[src/rtl/enc_rr_arbiter.sv]
// ---------------------------------------------------------------------------
// enc_rr_arbiter
//   Round-robin arbiter that sequences up to N users of the shared 8-to-3
//   encoder datapath. The winner is presented both one-hot (gnt) and binary
//   encoded (gnt_idx), with bit k mapping to index k like the team encoder.
//   An owner keeps the grant while its request stays high. When others are
//   waiting, it keeps the grant for at most MAX_HOLD consecutive cycles.
//
// Ports
//   clk      in   1      rising-edge clock
//   rst      in   1      asynchronous, active-high reset
//   en       in   1      arbiter enable; low forces release of any grant
//   req      in   N      request vector, bit k = requester k
//   gnt      out  N      registered one-hot grant (or zero)
//   gnt_idx  out  IDX_W  binary index of the granted requester (0 when idle)
//   gnt_vld  out  1      high while gnt is non-zero
// ---------------------------------------------------------------------------
module enc_rr_arbiter #(
  parameter int N        = 8,
  parameter int IDX_W    = 3,
  parameter int MAX_HOLD = 4
) (
  input  logic             clk,
  input  logic             rst,
  input  logic             en,
  input  logic [N-1:0]     req,
  output logic [N-1:0]     gnt,
  output logic [IDX_W-1:0] gnt_idx,
  output logic             gnt_vld
);

  localparam int HC_W = $clog2(MAX_HOLD + 1);
  localparam logic [HC_W-1:0]  HOLD_MAX = HC_W'(MAX_HOLD);
  localparam logic [HC_W-1:0]  HOLD_ONE = HC_W'(1);
  localparam logic [IDX_W-1:0] IDX_ONE  = IDX_W'(1);

  typedef enum logic [0:0] {
    ST_IDLE  = 1'b0,
    ST_GRANT = 1'b1
  } state_t;

  // What the output process must do with the grant registers on this edge.
  typedef enum logic [1:0] {
    ACT_CLEAR = 2'd0,  // drop any grant, outputs to zero
    ACT_NEW   = 2'd1,  // grant the search winner starting at ptr_nxt_s
    ACT_KEEP  = 2'd2   // keep current owner, advance hold counter (saturating)
  } act_t;

  // Round-robin search: first set bit at or after 'start', wrapping mod N.
  function automatic logic [IDX_W-1:0] rr_pick(input logic [N-1:0]     r,
                                               input logic [IDX_W-1:0] start);
    logic [IDX_W-1:0] idx;
    logic [IDX_W-1:0] pick;
    logic             found;
    pick  = '0;
    found = 1'b0;
    for (int i = 0; i < N; i++) begin
      idx = start + IDX_W'(i);
      if (!found && r[idx]) begin
        pick  = idx;
        found = 1'b1;
      end else begin
        found = found;
      end
    end
    return pick;
  endfunction

  // Index to one-hot decode, same bit-to-index mapping as the encoder.
  function automatic logic [N-1:0] to_onehot(input logic [IDX_W-1:0] idx);
    logic [N-1:0] v;
    v      = '0;
    v[idx] = 1'b1;
    return v;
  endfunction

  state_t           state_r;
  state_t           state_nxt_s;
  act_t             act_s;
  logic [IDX_W-1:0] ptr_r;
  logic [IDX_W-1:0] ptr_nxt_s;
  logic [HC_W-1:0]  hold_cnt_r;
  logic [HC_W-1:0]  hold_cnt_nxt_s;
  logic [N-1:0]     gnt_r;
  logic [N-1:0]     gnt_nxt_s;
  logic [IDX_W-1:0] gnt_idx_r;
  logic [IDX_W-1:0] gnt_idx_nxt_s;
  logic             gnt_vld_r;
  logic             gnt_vld_nxt_s;

  logic             req_any_s;
  logic             owner_req_s;
  logic             others_s;
  logic [IDX_W-1:0] owner_nxt_s;
  logic [IDX_W-1:0] pick_s;

  assign req_any_s   = |req;
  assign owner_req_s = req[gnt_idx_r];
  // gnt_r is one-hot on the owner, so masking it leaves only waiting requesters.
  assign others_s    = |(req & ~gnt_r);
  assign owner_nxt_s = gnt_idx_r + IDX_ONE;
  assign pick_s      = rr_pick(req, ptr_nxt_s);

  // State, pointer, hold counter and registered outputs.
  always_ff @(posedge clk or posedge rst) begin
    if (rst) begin
      state_r    <= ST_IDLE;
      ptr_r      <= '0;
      hold_cnt_r <= '0;
      gnt_r      <= '0;
      gnt_idx_r  <= '0;
      gnt_vld_r  <= 1'b0;
    end else begin
      state_r    <= state_nxt_s;
      ptr_r      <= ptr_nxt_s;
      hold_cnt_r <= hold_cnt_nxt_s;
      gnt_r      <= gnt_nxt_s;
      gnt_idx_r  <= gnt_idx_nxt_s;
      gnt_vld_r  <= gnt_vld_nxt_s;
    end
  end

  // Next-state decision: state, search pointer and grant action.
  always_comb begin
    state_nxt_s = state_r;
    ptr_nxt_s   = ptr_r;
    act_s       = ACT_CLEAR;
    case (state_r)
      ST_IDLE: begin
        if (en && req_any_s) begin
          state_nxt_s = ST_GRANT;
          act_s       = ACT_NEW;
        end else begin
          state_nxt_s = ST_IDLE;
          act_s       = ACT_CLEAR;
        end
      end
      ST_GRANT: begin
        if (!en) begin
          // Forced release; the pointer is deliberately left where it was.
          state_nxt_s = ST_IDLE;
          act_s       = ACT_CLEAR;
        end else if (!owner_req_s) begin
          // Owner released: next search starts just past it, back-to-back if possible.
          ptr_nxt_s = owner_nxt_s;
          if (req_any_s) begin
            state_nxt_s = ST_GRANT;
            act_s       = ACT_NEW;
          end else begin
            state_nxt_s = ST_IDLE;
            act_s       = ACT_CLEAR;
          end
        end else if ((hold_cnt_r == HOLD_MAX) && others_s) begin
          // Forced rotation. Another bit is set, so the search from owner+1
          // hits it before wrapping back to the owner.
          ptr_nxt_s   = owner_nxt_s;
          state_nxt_s = ST_GRANT;
          act_s       = ACT_NEW;
        end else begin
          state_nxt_s = ST_GRANT;
          act_s       = ACT_KEEP;
        end
      end
      default: begin
        state_nxt_s = ST_IDLE;
        ptr_nxt_s   = '0;
        act_s       = ACT_CLEAR;
      end
    endcase
  end

  // Next values of the registered grant outputs and hold counter.
  always_comb begin
    gnt_nxt_s      = '0;
    gnt_idx_nxt_s  = '0;
    gnt_vld_nxt_s  = 1'b0;
    hold_cnt_nxt_s = '0;
    case (act_s)
      ACT_CLEAR: begin
        gnt_nxt_s      = '0;
        gnt_idx_nxt_s  = '0;
        gnt_vld_nxt_s  = 1'b0;
        hold_cnt_nxt_s = '0;
      end
      ACT_NEW: begin
        gnt_nxt_s      = to_onehot(pick_s);
        gnt_idx_nxt_s  = pick_s;
        gnt_vld_nxt_s  = 1'b1;
        hold_cnt_nxt_s = HOLD_ONE;
      end
      ACT_KEEP: begin
        gnt_nxt_s     = gnt_r;
        gnt_idx_nxt_s = gnt_idx_r;
        gnt_vld_nxt_s = gnt_vld_r;
        if (hold_cnt_r < HOLD_MAX) begin
          hold_cnt_nxt_s = hold_cnt_r + HOLD_ONE;
        end else begin
          hold_cnt_nxt_s = HOLD_MAX;
        end
      end
      default: begin
        gnt_nxt_s      = '0;
        gnt_idx_nxt_s  = '0;
        gnt_vld_nxt_s  = 1'b0;
        hold_cnt_nxt_s = '0;
      end
    endcase
  end

  assign gnt     = gnt_r;
  assign gnt_idx = gnt_idx_r;
  assign gnt_vld = gnt_vld_r;

endmodule
[config.mk]
export PLATFORM = asap7
export DESIGN_NAME = enc_rr_arbiter
export DESIGN_NICKNAME = d
export VERILOG_FILES = /design/src/rtl/enc_rr_arbiter.sv
export SDC_FILE = /design/constraint.sdc
export NUM_CORES = 1
export LEC_CHECK = 0
export BUFFER_PORTS_ARGS = -buffer_cell BUFx3_ASAP7_75t_R
export CAP_MARGIN = 20
export CORE_MARGIN = 1.2
export CORE_UTILIZATION = 55
export CORNER = WC
export DETAILED_ROUTE_END_ITERATION = 16
export PLACE_DENSITY = 0.78
export REMOVE_ABC_BUFFERS = 1
export SLEW_MARGIN = 40
export SYNTH_ARGS = -nofsm -noshare
export SYNTH_HDL_FRONTEND = slang
export SYNTH_SLANG_ARGS = --single-unit
[constraint.sdc]
# times in ps, capacitances in fF
create_clock -name clk -period 2780 [get_ports clk]
set_input_delay 417 -clock clk [delete_from_list [all_inputs] [get_ports clk]]
set_output_delay 417 -clock clk [all_outputs]
set_load 1 [all_outputs]
==> results of run 1 <==
[how the worst max path moves through the flow]
stage | startpoint | end | slack, ps
2_1_floorplan | req[2] | gnt[5]$_DFFE_PP0N_ | 1613
3_3_place_gp | req[3] | gnt[5]$_DFFE_PP0N_ | 1530
3_5_place_dp | req[3] | gnt[7]$_DFFE_PP0N_ | 1521
4_1_cts | req[3] | gnt[7]$_DFFE_PP0N_ | 1595
5_1_grt | req[3] | gnt[7]$_DFFE_PP0N_ | 1575
6_report | req[3] | gnt[7]$_DFFE_PP0N_ | 1586
[flip-flops by register name (all words and copies together) (netlist names)]
register,flops
gnt,8
gnt_idx,3
hold_cnt_r,3
ptr_r,3
gnt_vld,1
state_r,1
[synthesized netlist by cell type (7+ instances only)]
cell / number
AO22x1_ASAP7_75t_R: 8
OR4x1_ASAP7_75t_R: 8
INVx1_ASAP7_75t_R: 22
AOI22x1_ASAP7_75t_R: 11
AOI21x1_ASAP7_75t_R: 7
AND2x2_ASAP7_75t_R: 22
NOR2x1_ASAP7_75t_R: 8
DFFASRHQNx1_ASAP7_75t_R: 19
NAND2x1_ASAP7_75t_R: 11
AO21x1_ASAP7_75t_R: 17
AND4x1_ASAP7_75t_R: 12
AO32x1_ASAP7_75t_R: 11
[cells by family after synthesis]
kind of cell / synth area share [%]
compound gates: 39.2
flops: 23.3
simple gates: 27.5
buf+inv: 7.70
other cells: 0.142
xor+xnor: 2.08
[final cells by class]
| class | instances | share of cell area, % |
|---|---|---|
| Multi-Input combinational cell | 180 | 62.0 |
| Tap cell | 54 | 4.60 |
| Inverter | 25 | 3.41 |
| Tie cell | 19 | 2.43 |
| Sequential cell | 19 | 21.0 |
| Clock buffer | 4 | 0.852 |
| Timing Repair Buffer | 22 | 5.62 |
[stage by stage]
stage / instance area (um^2) / instances
2_1_floorplan: 30.4 / 243
3_3_place_gp: 33.9 / 319
3_5_place_dp: 33.9 / 319
4_1_cts: 34.2 / 323
5_1_grt: 34.2 / 323
6_report: 34.2 / 323
[where the power goes]
group	switching, W	internal [W]
clock network	0.00000188	0.00000114
registers	0.00000257	0.00000766
logic	0.0000328	0.0000251
total	0.0000372	0.0000339
[per-layer routing]
metal  part of all wire (%)  vias up  wire [um]
M1                        -      954          -
M6                        0        0          0
M7                        0        -          0
M4                       13       21         85
M3                       49      226        320
M5                      2.0        0         13
M2                       36     1381        232
[worst max-delay path: stages]
cell and delay, ps:
BUFx3_ASAP7_75t_R 35, AO22x1_ASAP7_75t_R 46, OR4x1_ASAP7_75t_R 85, AO22x1_ASAP7_75t_R 57, AO31x2_ASAP7_75t_R 36, OR3x2_ASAP7_75t_R 87, AO21x1_ASAP7_75t_R 55, AO222x2_ASAP7_75t_R 78
OR4x2_ASAP7_75t_R 92, NOR3x2_ASAP7_75t_R 37, AOI221x1_ASAP7_75t_R 51, AO22x1_ASAP7_75t_R 59, OR3x1_ASAP7_75t_R 59, OAI22x1_ASAP7_75t_R 26
==> PnR_summary.wiki, run 1 <==
{| class="wikitable"
! Metric !! Value
|-
| Outcome || finished clean
|-
| Clock tree from TritonCTS || done
|-
| Endpoint kind of the worst setup timing path || flip-flop
|-
| Class of the tightest hold or removal check || reg -> reg
|-
| Largest net degree at the start of global routing || 20
|-
| Distinct cell type count of the synthesized netlist || 41
|-
| Gate count of the mapped netlist || 238
|-
| Portion of synthesized cell area occupied by the leading cell type || 23.3%
|-
| Worst slew margin || 53.9%
|-
| Final setup violation count || 0
|-
| M3 Resource Use GR || 16.6%
|-
| Maximum Capacitance Violations || 0
|-
| Setup slack, reg-to-reg || 1831 ps
|-
| Crit path arrival time || 1227 ps
|-
| Placed wire-length estimate || 515 um
|-
| Worst hold path endpoint || gnt_vld$_DFFE_PP0N_
|-
| Worst setup timing slack at the placement stage || 1521 ps
|-
| Critical path data required time || 2813 ps
|-
| Row Count || 27
|-
| Number of detailed-route iterations in the first pass || 3
|-
| Share of layout cells above drive strength 1 || 31.6%
|-
| Clock root buffer master || BUFx2_ASAP7_75t_R
|-
| Measured slew at the worst slew-check pin || 147 ps
|-
| Antenna diodes || 0
|-
| Area used by multi-input combinational logic || 21.2 um^2
|-
| Synth-to-Final Area Change || 10.9%
|-
| Register clock-pin slew on the reported worst setup and hold paths || 47 ps
|-
| Post-CTS Hold Fix Bufs || 0
|-
| Launch point of the worst hold path || gnt_vld$_DFFE_PP0N_
|-
| Setup tns final || 0 ps
|-
| Number of fill cells in the layout || 286
|-
| Total via count after detailed routing || 2582
|-
| Top library cells by usage in the layout, fill and taps aside || AND2x2_ASAP7_75t_R, BUFx3_ASAP7_75t_R, INVx1_ASAP7_75t_R, DFFASRHQNx1_ASAP7_75t_R, TIEHIx1_ASAP7_75t_R
|-
| R2R cell count || 14
|-
| Inserted Clock Buffers || 3
|-
| Aggregate global-route resource usage || 8.20%
|-
| Total area of sequential cells || 7.20 um^2
|-
| M2 GRT Util || 19.4%
|-
| Max clock buf depth || 2
|-
| Floorplan die width || 9.89 um
|-
| CTS Sinks || 19
|-
| Hold Violations, Final || 0
|-
| Wire length per cell after detailed routing || 2.02 um
|-
| Worst voltage drop across the vdd grid || 0.551 mV
|-
| Largest cells by area after synthesis || DFFASRHQNx1_ASAP7_75t_R, AND2x2_ASAP7_75t_R, AOI22x1_ASAP7_75t_R, AO21x1_ASAP7_75t_R, AO32x1_ASAP7_75t_R
|-
| Final routed wirelength across all metal layers || 651 um
|-
| Placeable core region || 53.9 um^2
|-
| Setup slack of the critical path after layout || 1586 ps
|-
| Maximum clock frequency || 837 MHz
|-
| Crit path time final || 1194 ps
|-
| Final global-route overflow total || 0
|-
| Startpoint of the most critical register-to-register path || gnt_idx[1]$_DFFE_PP0N_
|-
| Detail-routed via count per cell || 7.99
|-
| Worst Hold Slack || 85.2 ps
|-
| Critical path start-end classification || in -> reg
|-
| Depth of the CTS H-tree || 1
|-
| Number of design-rule violations left by the first detailed-router iteration || 35
|-
| Global-route wire length before repair || 1070 um
|-
| Worst Clk Skew || 6.94 ps
|-
| Final standard cell utilization of the core || 63.4%
|-
| Starting density of the core || 57.2%
|-
| Yosys reg bits || 19
|-
| Critical Path Source Type || input port
|-
| Number of slew-limit violations in the final report || 0
|-
| Vias in the first global route || 2285
|-
| Proportion of register bits with asynchronous set or reset after synthesis || 100%
|-
| NumNets Final || 281
|-
| Input/output buffers || 22
|-
| Crit share post-route || 43.0%
|-
| Hold-critical path depth || 1
|-
| Syn_area_per_cell || 0.130 um^2
|-
| Number of gates resized after cts || 0
|-
| Mapped cell area || 30.9 um^2
|-
| Number of buffers inserted to repair setup after CTS || 0
|-
| RSZ-0062 raised after global routing || false
|-
| Part of the Yosys area used for sequential elements || 23.3%
|-
| DIE AREA || 97.8 um^2
|-
| Pwr Density || 2090 mW/mm^2
|-
| DRC Markers || 0
|-
| Cell type with the highest aggregate area in the netlist || DFFASRHQNx1_ASAP7_75t_R
|-
| Post-route total power || 0.0000715 W
|-
| Routability Congestion || 0.614
|-
| Leakage power figure || 332 nW
|-
| CP max FO || 16
|-
| Antenna violation net count after detailed routing || 0
|-
| M4 usage in global routing || 1.60%
|-
| Worst flop-to-flop path endpoint || gnt[5]$_DFFE_PP0N_
|-
| YS warnings || 1
|-
| Die Ht || 9.89 um
|-
| Skew-Pair Late Insertion Delay || 68 ps
|-
| Num ports || 23
|-
| Top_reg_cell synth || DFFASRHQNx1_ASAP7_75t_R
|-
| Most heavily used metal layer in global routing || M2
|}
No activity file was read; power rests on OpenSTA's default activity.
==> run 2, diff against run 1 <==
Clock period 2780 ps to 1140 ps, I/O delays scaled along.
==> run 2 against run 1 <==
Wire length up 2.0%. Sequential share of layout area down 0.080 points. Clock power rose to 3.2 times the previous value. Critical endpoint is now gnt[5]$_DFFE_PP0N_. Total power up 150%. Non-clock buffer count unchanged. Register-to-register slack worse by 1600 ps.
==> PnR_summary.wiki, run 2 (synthesis gave the netlist of run 1 again) <==
{| class="wikitable"
! Metric !! Value
|-
| Measured slew at the worst slew-check pin || 149 ps
|-
| Maximum clock frequency || 1050 MHz
|-
| Number of fill cells in the layout || 279
|-
| Antenna diodes || 0
|-
| Max reg flops || 8
|-
| Worst setup timing slack at the placement stage || 132 ps
|-
| Top library cells by usage in the layout, fill and taps aside || AND2x2_ASAP7_75t_R, BUFx3_ASAP7_75t_R, INVx1_ASAP7_75t_R, DFFASRHQNx1_ASAP7_75t_R, TIEHIx1_ASAP7_75t_R
|-
| Routability Congestion || 0.611
|-
| Number of detailed-route iterations in the first pass || 4
|-
| Routed M3 length || 327 um
|-
| Number of slew-limit violations in the final report || 0
|-
| Critical path data required time || 1177 ps
|-
| Wire length per cell after detailed routing || 2.06 um
|-
| Die Ht || 9.89 um
|-
| Placed wire-length estimate || 521 um
|-
| Clock root buffer master || BUFx2_ASAP7_75t_R
|-
| Class of the tightest hold or removal check || reg -> reg
|-
| Net switching component of the power || 0.0000915 W
|-
| Area used by multi-input combinational logic || 21.2 um^2
|-
| WL M2 || 253 um
|-
| Leakage power figure || 335 nW
|-
| Number of gates resized after cts || 0
|-
| Number of design-rule violations left by the first detailed-router iteration || 52
|-
| Post-CTS Hold Fix Bufs || 0
|-
| Total M4 wirelength after detailed routing || 74 um
|-
| Critical Path Source Type || flip-flop
|-
| Antenna violation net count after detailed routing || 0
|-
| Crit path largest cell delay || 133 ps
|-
| Vias in the first global route || 2218
|-
| Number of buffers inserted to repair setup after CTS || 0
|-
| CTS Sinks || 19
|-
| Critical path, cell by cell || AND2x2, OA211x2, AOI21x1, AND4x1, OR3x2, INVx1, AND2x2, AO222x2, OR4x2, NOR3x2, AOI221x1, AO22x1, OR3x1, OAI22x1
|-
| RSZ-0062 raised after global routing || false
|-
| Sw Share || 51.8%
|-
| Inserted Clock Buffers || 3
|-
| Detail-routed via count per cell || 7.91
|-
| Largest net degree at the start of global routing || 20
|-
| Endpoint kind of the worst setup timing path || flip-flop
|-
| Input/output buffers || 22
|-
| Setup tns final || 0 ps
|-
| Library cell contributing the largest single delay on the critical path || DFFASRHQNx1_ASAP7_75t_R
|-
| Maximum Capacitance Violations || 0
|-
| Starting density of the core || 57.2%
|-
| Share of layout cells above drive strength 1 || 31.6%
|-
| Worst voltage drop across the vdd grid || 1.38 mV
|-
| Outcome || finished clean
|-
| Most frequent cell on the critical path || AND2x2_ASAP7_75t_R
|-
| Crit path time final || 953 ps
|-
| DIE AREA || 97.8 um^2
|-
| Final routed wirelength across all metal layers || 664 um
|-
| Final setup violation count || 0
|-
| Total via count after detailed routing || 2556
|-
| DRC Markers || 0
|-
| Worst Clk Skew || 8.32 ps
|-
| Internal power consumption || 0.0000849 W
|-
| Register clock-pin slew on the reported worst setup and hold paths || 47 ps
|-
| Placeable core region || 53.9 um^2
|-
| Critical path start-end classification || reg -> reg
|-
| Hold Violations, Final || 0
|-
| Skew-Pair Late Insertion Delay || 69 ps
|-
| Row Count || 27
|-
| Num ports || 23
|-
| Worst slew margin || 53.4%
|-
| Synth-to-Final Area Change || 11.3%
|-
| Startpoint of the most critical register-to-register path || gnt_idx[1]$_DFFE_PP0N_
|-
| Global-route wire length before repair || 1070 um
|-
| Clock tree from TritonCTS || done
|-
| Setup slack of the critical path after layout || 187 ps
|-
| Share of total power in the clock network || 5.5%
|-
| Depth of the CTS H-tree || 1
|-
| Total buffers and inverters traversed by the critical path || 1
|-
| Relative contribution of combinational cells to total power || 80.3%
|-
| Launch point of the worst hold path || gnt_vld$_DFFE_PP0N_
|-
| Total area of sequential cells || 7.20 um^2
|-
| Max clock buf depth || 2
|-
| CP Launch Point || gnt_idx[1]$_DFFE_PP0N_
|-
| Aggregate global-route resource usage || 8.09%
|-
| Pwr Density || 5150 mW/mm^2
|-
| Crit path arrival time || 990 ps
|-
| Crit share post-route || 83.6%
|-
| Floorplan die width || 9.89 um
|-
| CP top delay family || simple AND/OR/NAND/NOR gates
|-
| CP max FO || 16
|-
| Fraction of power consumed by sequential logic || 14.2%
|-
| NumNets Final || 281
|-
| Final global-route overflow total || 0
|}
-- run 2: power groups by stage --
stage               registers, W  clock network (W)  logic, W
detailed placement     0.0000253                  0  0.000140
global route           0.0000254          0.0000102  0.000148
CTS                    0.0000249         0.00000976  0.000140
finish                 0.0000251         0.00000971  0.000142
global placement       0.0000253                  0  0.000140
floorplan              0.0000242                  0  0.000121
-- run 2: path summary, 6_finish.rpt --
path | slack [ps] | end | depth (start not counted)
max in group asynchronous | 983 | gnt_idx[1]$_DFFE_PP0N_ | 2
hold / removal | 84 | gnt_vld$_DFFE_PP0N_ | 1
setup / recovery | 187 | gnt[5]$_DFFE_PP0N_ | 14
min in group asynchronous | 119 | gnt[5]$_DFFE_PP0N_ | 2
hold reg to reg | 84 | gnt_vld$_DFFE_PP0N_ | 1
setup reg to reg | 187 | gnt[5]$_DFFE_PP0N_ | 14
-- run 2: area by class of cell --
class,instances,share of cell area [%]
clock buffers,4,1.23
inverters,25,3.40
multi-input cells,180,61.8
flip-flops and latches,19,21.0
well taps,54,4.58
tie cells,19,2.42
repair buffers,22,5.60
-- run 2: worst reg2reg max path: stages (launching register included) --
cell and delay (ps):
DFFASRHQNx1_ASAP7_75t_R 133, AND2x2_ASAP7_75t_R 50, OA211x2_ASAP7_75t_R 63, AOI21x1_ASAP7_75t_R 54
AND4x1_ASAP7_75t_R 67, OR3x2_ASAP7_75t_R 64, INVx1_ASAP7_75t_R 52, AND2x2_ASAP7_75t_R 51
AO222x2_ASAP7_75t_R 66, OR4x2_ASAP7_75t_R 91, NOR3x2_ASAP7_75t_R 37, AOI221x1_ASAP7_75t_R 52
AO22x1_ASAP7_75t_R 60, OR3x1_ASAP7_75t_R 59, OAI22x1_ASAP7_75t_R 27
-- run 2: per-layer routing --
| metal | vias up | global-route usage, % | share of wire (%) |
|---|---|---|---|
| M1 | 954 | - | - |
| M2 | 1398 | 19.9 | 38 |
| M3 | 187 | 16.2 | 49 |
| M4 | 17 | 1.73 | 11 |
| M5 | 0 | 1.24 | 1.4 |
| M6 | 0 | 0 | 0 |
| M7 | - | 0 | 0 |
-- run 2: stage by stage --
step           utilization, %  power, W  instances  hold slack (ps)  area [um^2]
2_1_floorplan               -  0.000145        243             80.4         30.4
3_3_place_gp             62.9  0.000165        319             83.5         33.9
3_5_place_dp             62.9  0.000165        319             85.5         33.9
4_1_cts                  63.7  0.000175        323             84.5         34.4
5_1_grt                  63.7  0.000183        323             88.3         34.4
6_report                 63.7  0.000177        323             84.1         34.4
==> run 3, diff against run 2 <==
Clock period 1140 ps to 980 ps, I/O delays scaled along.
==> run 3 against run 2 <==
Worst hold slack better by 0.14 ps. Largest cell class unchanged. Sequential power up 12%. Design area up 1.5%. Die area unchanged. Clock-buffer cell count unchanged. Cell count up 2.2%. Sequential share of layout area down 0.31 points. Global-route usage up 0.32 points. Register-to-register slack worse by 140 ps. Clock power up 16%. Via count up 0.82%. First-iteration DRC count up 21%.
==> PnR_summary.wiki, run 3 (synthesis gave the netlist of run 1 again) <==
{| class="wikitable"
! Metric !! Value
|-
| Outcome || finished clean
|-
| CP max FO || 16
|-
| Measured slew at the worst slew-check pin || 144 ps
|-
| Antenna diodes || 0
|-
| Routed M3 length || 340 um
|-
| Clock tree from TritonCTS || done
|-
| Worst Clk Skew || 6.90 ps
|-
| Depth of the CTS H-tree || 1
|-
| Register clock-pin slew on the reported worst setup and hold paths || 52 ps
|-
| CTS Sinks || 19
|-
| Internal power consumption || 0.000101 W
|-
| Wire length per cell after detailed routing || 2.03 um
|-
| Hold Violations, Final || 0
|-
| Floorplan die width || 9.89 um
|-
| Inserted Clock Buffers || 3
|-
| Num ports || 23
|-
| Total M4 wirelength after detailed routing || 73 um
|-
| Crit path largest cell delay || 133 ps
|-
| Critical path start-end classification || reg -> reg
|-
| Endpoint kind of the worst setup timing path || flip-flop
|-
| WL M2 || 247 um
|-
| Area used by multi-input combinational logic || 21.2 um^2
|-
| Max clock buf depth || 2
|-
| Number of detailed-route iterations in the first pass || 4
|-
| Final setup violation count || 0
|-
| Relative contribution of combinational cells to total power || 81.1%
|-
| Detail-routed via count per cell || 7.81
|-
| Synth-to-Final Area Change || 13.0%
|-
| Number of fill cells in the layout || 294
|-
| Input/output buffers || 22
|-
| Library cell contributing the largest single delay on the critical path || DFFASRHQNx1_ASAP7_75t_R
|-
| Total buffers and inverters traversed by the critical path || 1
|-
| Maximum clock frequency || 1070 MHz
|-
| Antenna violation net count after detailed routing || 0
|-
| Final routed wirelength across all metal layers || 671 um
|-
| Total via count after detailed routing || 2577
|-
| Clock root buffer master || BUFx2_ASAP7_75t_R
|-
| DRC Markers || 0
|-
| Row Count || 27
|-
| Fraction of power consumed by sequential logic || 13.5%
|-
| Critical Path Source Type || flip-flop
|-
| Number of gates resized after cts || 0
|-
| Most frequent cell on the critical path || AND2x2_ASAP7_75t_R
|-
| Number of design-rule violations left by the first detailed-router iteration || 63
|-
| Total placed cells including tap cells || 326
|-
| Pwr Density || 5990 mW/mm^2
|-
| Maximum Capacitance Violations || 0
|-
| Sw Share || 51.4%
|-
| Die Ht || 9.89 um
|-
| Final global-route overflow total || 0
|-
| Worst voltage drop across the vdd grid || 1.66 mV
|-
| Class of the tightest hold or removal check || reg -> reg
|-
| Starting density of the core || 57.2%
|-
| Placed wire-length estimate || 532 um
|-
| Largest net degree at the start of global routing || 20
|-
| Share of layout cells above drive strength 1 || 33.3%
|-
| Crit path arrival time || 969 ps
|-
| Worst slew margin || 55.1%
|-
| Net switching component of the power || 0.000107 W
|-
| Share of total power in the clock network || 5.4%
|-
| Leakage power figure || 344 nW
|-
| Number of buffers inserted to repair setup after CTS || 0
|-
| Placeable core region || 53.9 um^2
|-
| Top library cells by usage in the layout, fill and taps aside || AND2x2_ASAP7_75t_R, BUFx3_ASAP7_75t_R, INVx1_ASAP7_75t_R, DFFASRHQNx1_ASAP7_75t_R, TIEHIx1_ASAP7_75t_R
|-
| Routability Congestion || 0.607
|-
| Vias in the first global route || 2275
|-
| Crit share post-route || 95.3%
|-
| NumNets Final || 288
|-
| Critical path, cell by cell || AND2x2, OA211x2, AOI21x1, AND4x1, OR3x2, INVx1, AND2x2, AO222x2, OR4x2, NOR3x2, AOI221x1, AO22x1, OR3x1, OAI22x1
|-
| Max reg flops || 8
|-
| DIE AREA || 97.8 um^2
|-
| Crit path time final || 934 ps
|-
| Aggregate global-route resource usage || 8.40%
|-
| CP top delay family || simple AND/OR/NAND/NOR gates
|-
| Total area of sequential cells || 7.20 um^2
|-
| Number of non-filler instances in the completed layout || 330
|-
| Critical path data required time || 1015 ps
|-
| RSZ-0062 raised after global routing || false
|-
| Skew-Pair Late Insertion Delay || 69 ps
|-
| Number of slew-limit violations in the final report || 0
|-
| Global-route wire length before repair || 1100 um
|-
| Post-CTS Hold Fix Bufs || 0
|-
| Setup tns final || 0 ps
|}
-- run 3: final timing paths --
kind | cells past startpoint | slack [ps] | startpoint | endpoint
max | 14 | 46 | gnt_idx[1]$_DFFE_PP0N_ | gnt[5]$_DFFE_PP0N_
min | 1 | 84 | gnt_vld$_DFFE_PP0N_ | gnt_vld$_DFFE_PP0N_
max reg2reg | 14 | 46 | gnt_idx[1]$_DFFE_PP0N_ | gnt[5]$_DFFE_PP0N_
min reg2reg | 1 | 84 | gnt_vld$_DFFE_PP0N_ | gnt_vld$_DFFE_PP0N_
max in group asynchronous | 2 | 845 | rst | gnt[0]$_DFFE_PP0N_
min in group asynchronous | 2 | 96 | rst | hold_cnt_r[2]$_DFF_PP0_
-- run 3: stage by stage --
step	power, W	instance area [um^2]	utilization, %	hold WS, ps	setup slack (ps)
finish	0.000209	34.9	64.6	84.2	46.0
global route	0.000217	34.9	64.6	86.3	13.0
CTS	0.000207	34.9	64.6	83.7	48.4
detailed placement	0.000195	34.4	63.9	83.7	11.9
global placement	0.000195	34.4	63.8	83.3	22.0
floorplan	0.000169	30.4	-	80.4	82.9
-- run 3: power groups by stage --
stage	combinational, W	clock (W)	sequential (W)
after floorplan	0.000141	0	0.0000282
after CTS	0.000168	0.0000115	0.0000281
after detailed placement	0.000167	0	0.0000286
final	0.000169	0.0000113	0.0000282
after global routing	0.000177	0.0000121	0.0000286
after global placement	0.000166	0	0.0000286
-- run 3: layer usage --
layer	vias up	part of all wire [%]	track usage, %
M1	968	-	-
M2	1411	37	20.3
M3	181	51	17.3
M4	17	11	1.69
M5	0	1.3	1.20
M6	0	0	0
M7	-	0	0
-- run 3: layout make-up --
cell class | instances | share of cell area [%]
well taps | 54 | 4.52
inverters | 25 | 3.35
flip-flops and latches | 19 | 20.7
tie cells | 19 | 2.38
clock buffers | 4 | 1.21
repair buffers | 29 | 6.98
multi-input cells | 180 | 60.9
-- run 3: worst reg2reg max path, stage delays in order, from the launching register on --
cell	delay [ps]
DFFASRHQNx1_ASAP7_75t_R	133
AND2x2_ASAP7_75t_R	49
OA211x2_ASAP7_75t_R	62
AOI21x1_ASAP7_75t_R	56
AND4x1_ASAP7_75t_R	69
OR3x2_ASAP7_75t_R	66
INVx1_ASAP7_75t_R	31
AND2x2_ASAP7_75t_R	43
AO222x2_ASAP7_75t_R	68
OR4x2_ASAP7_75t_R	92
NOR3x2_ASAP7_75t_R	37
AOI221x1_ASAP7_75t_R	50
AO22x1_ASAP7_75t_R	60
OR3x1_ASAP7_75t_R	59
OAI22x1_ASAP7_75t_R	26
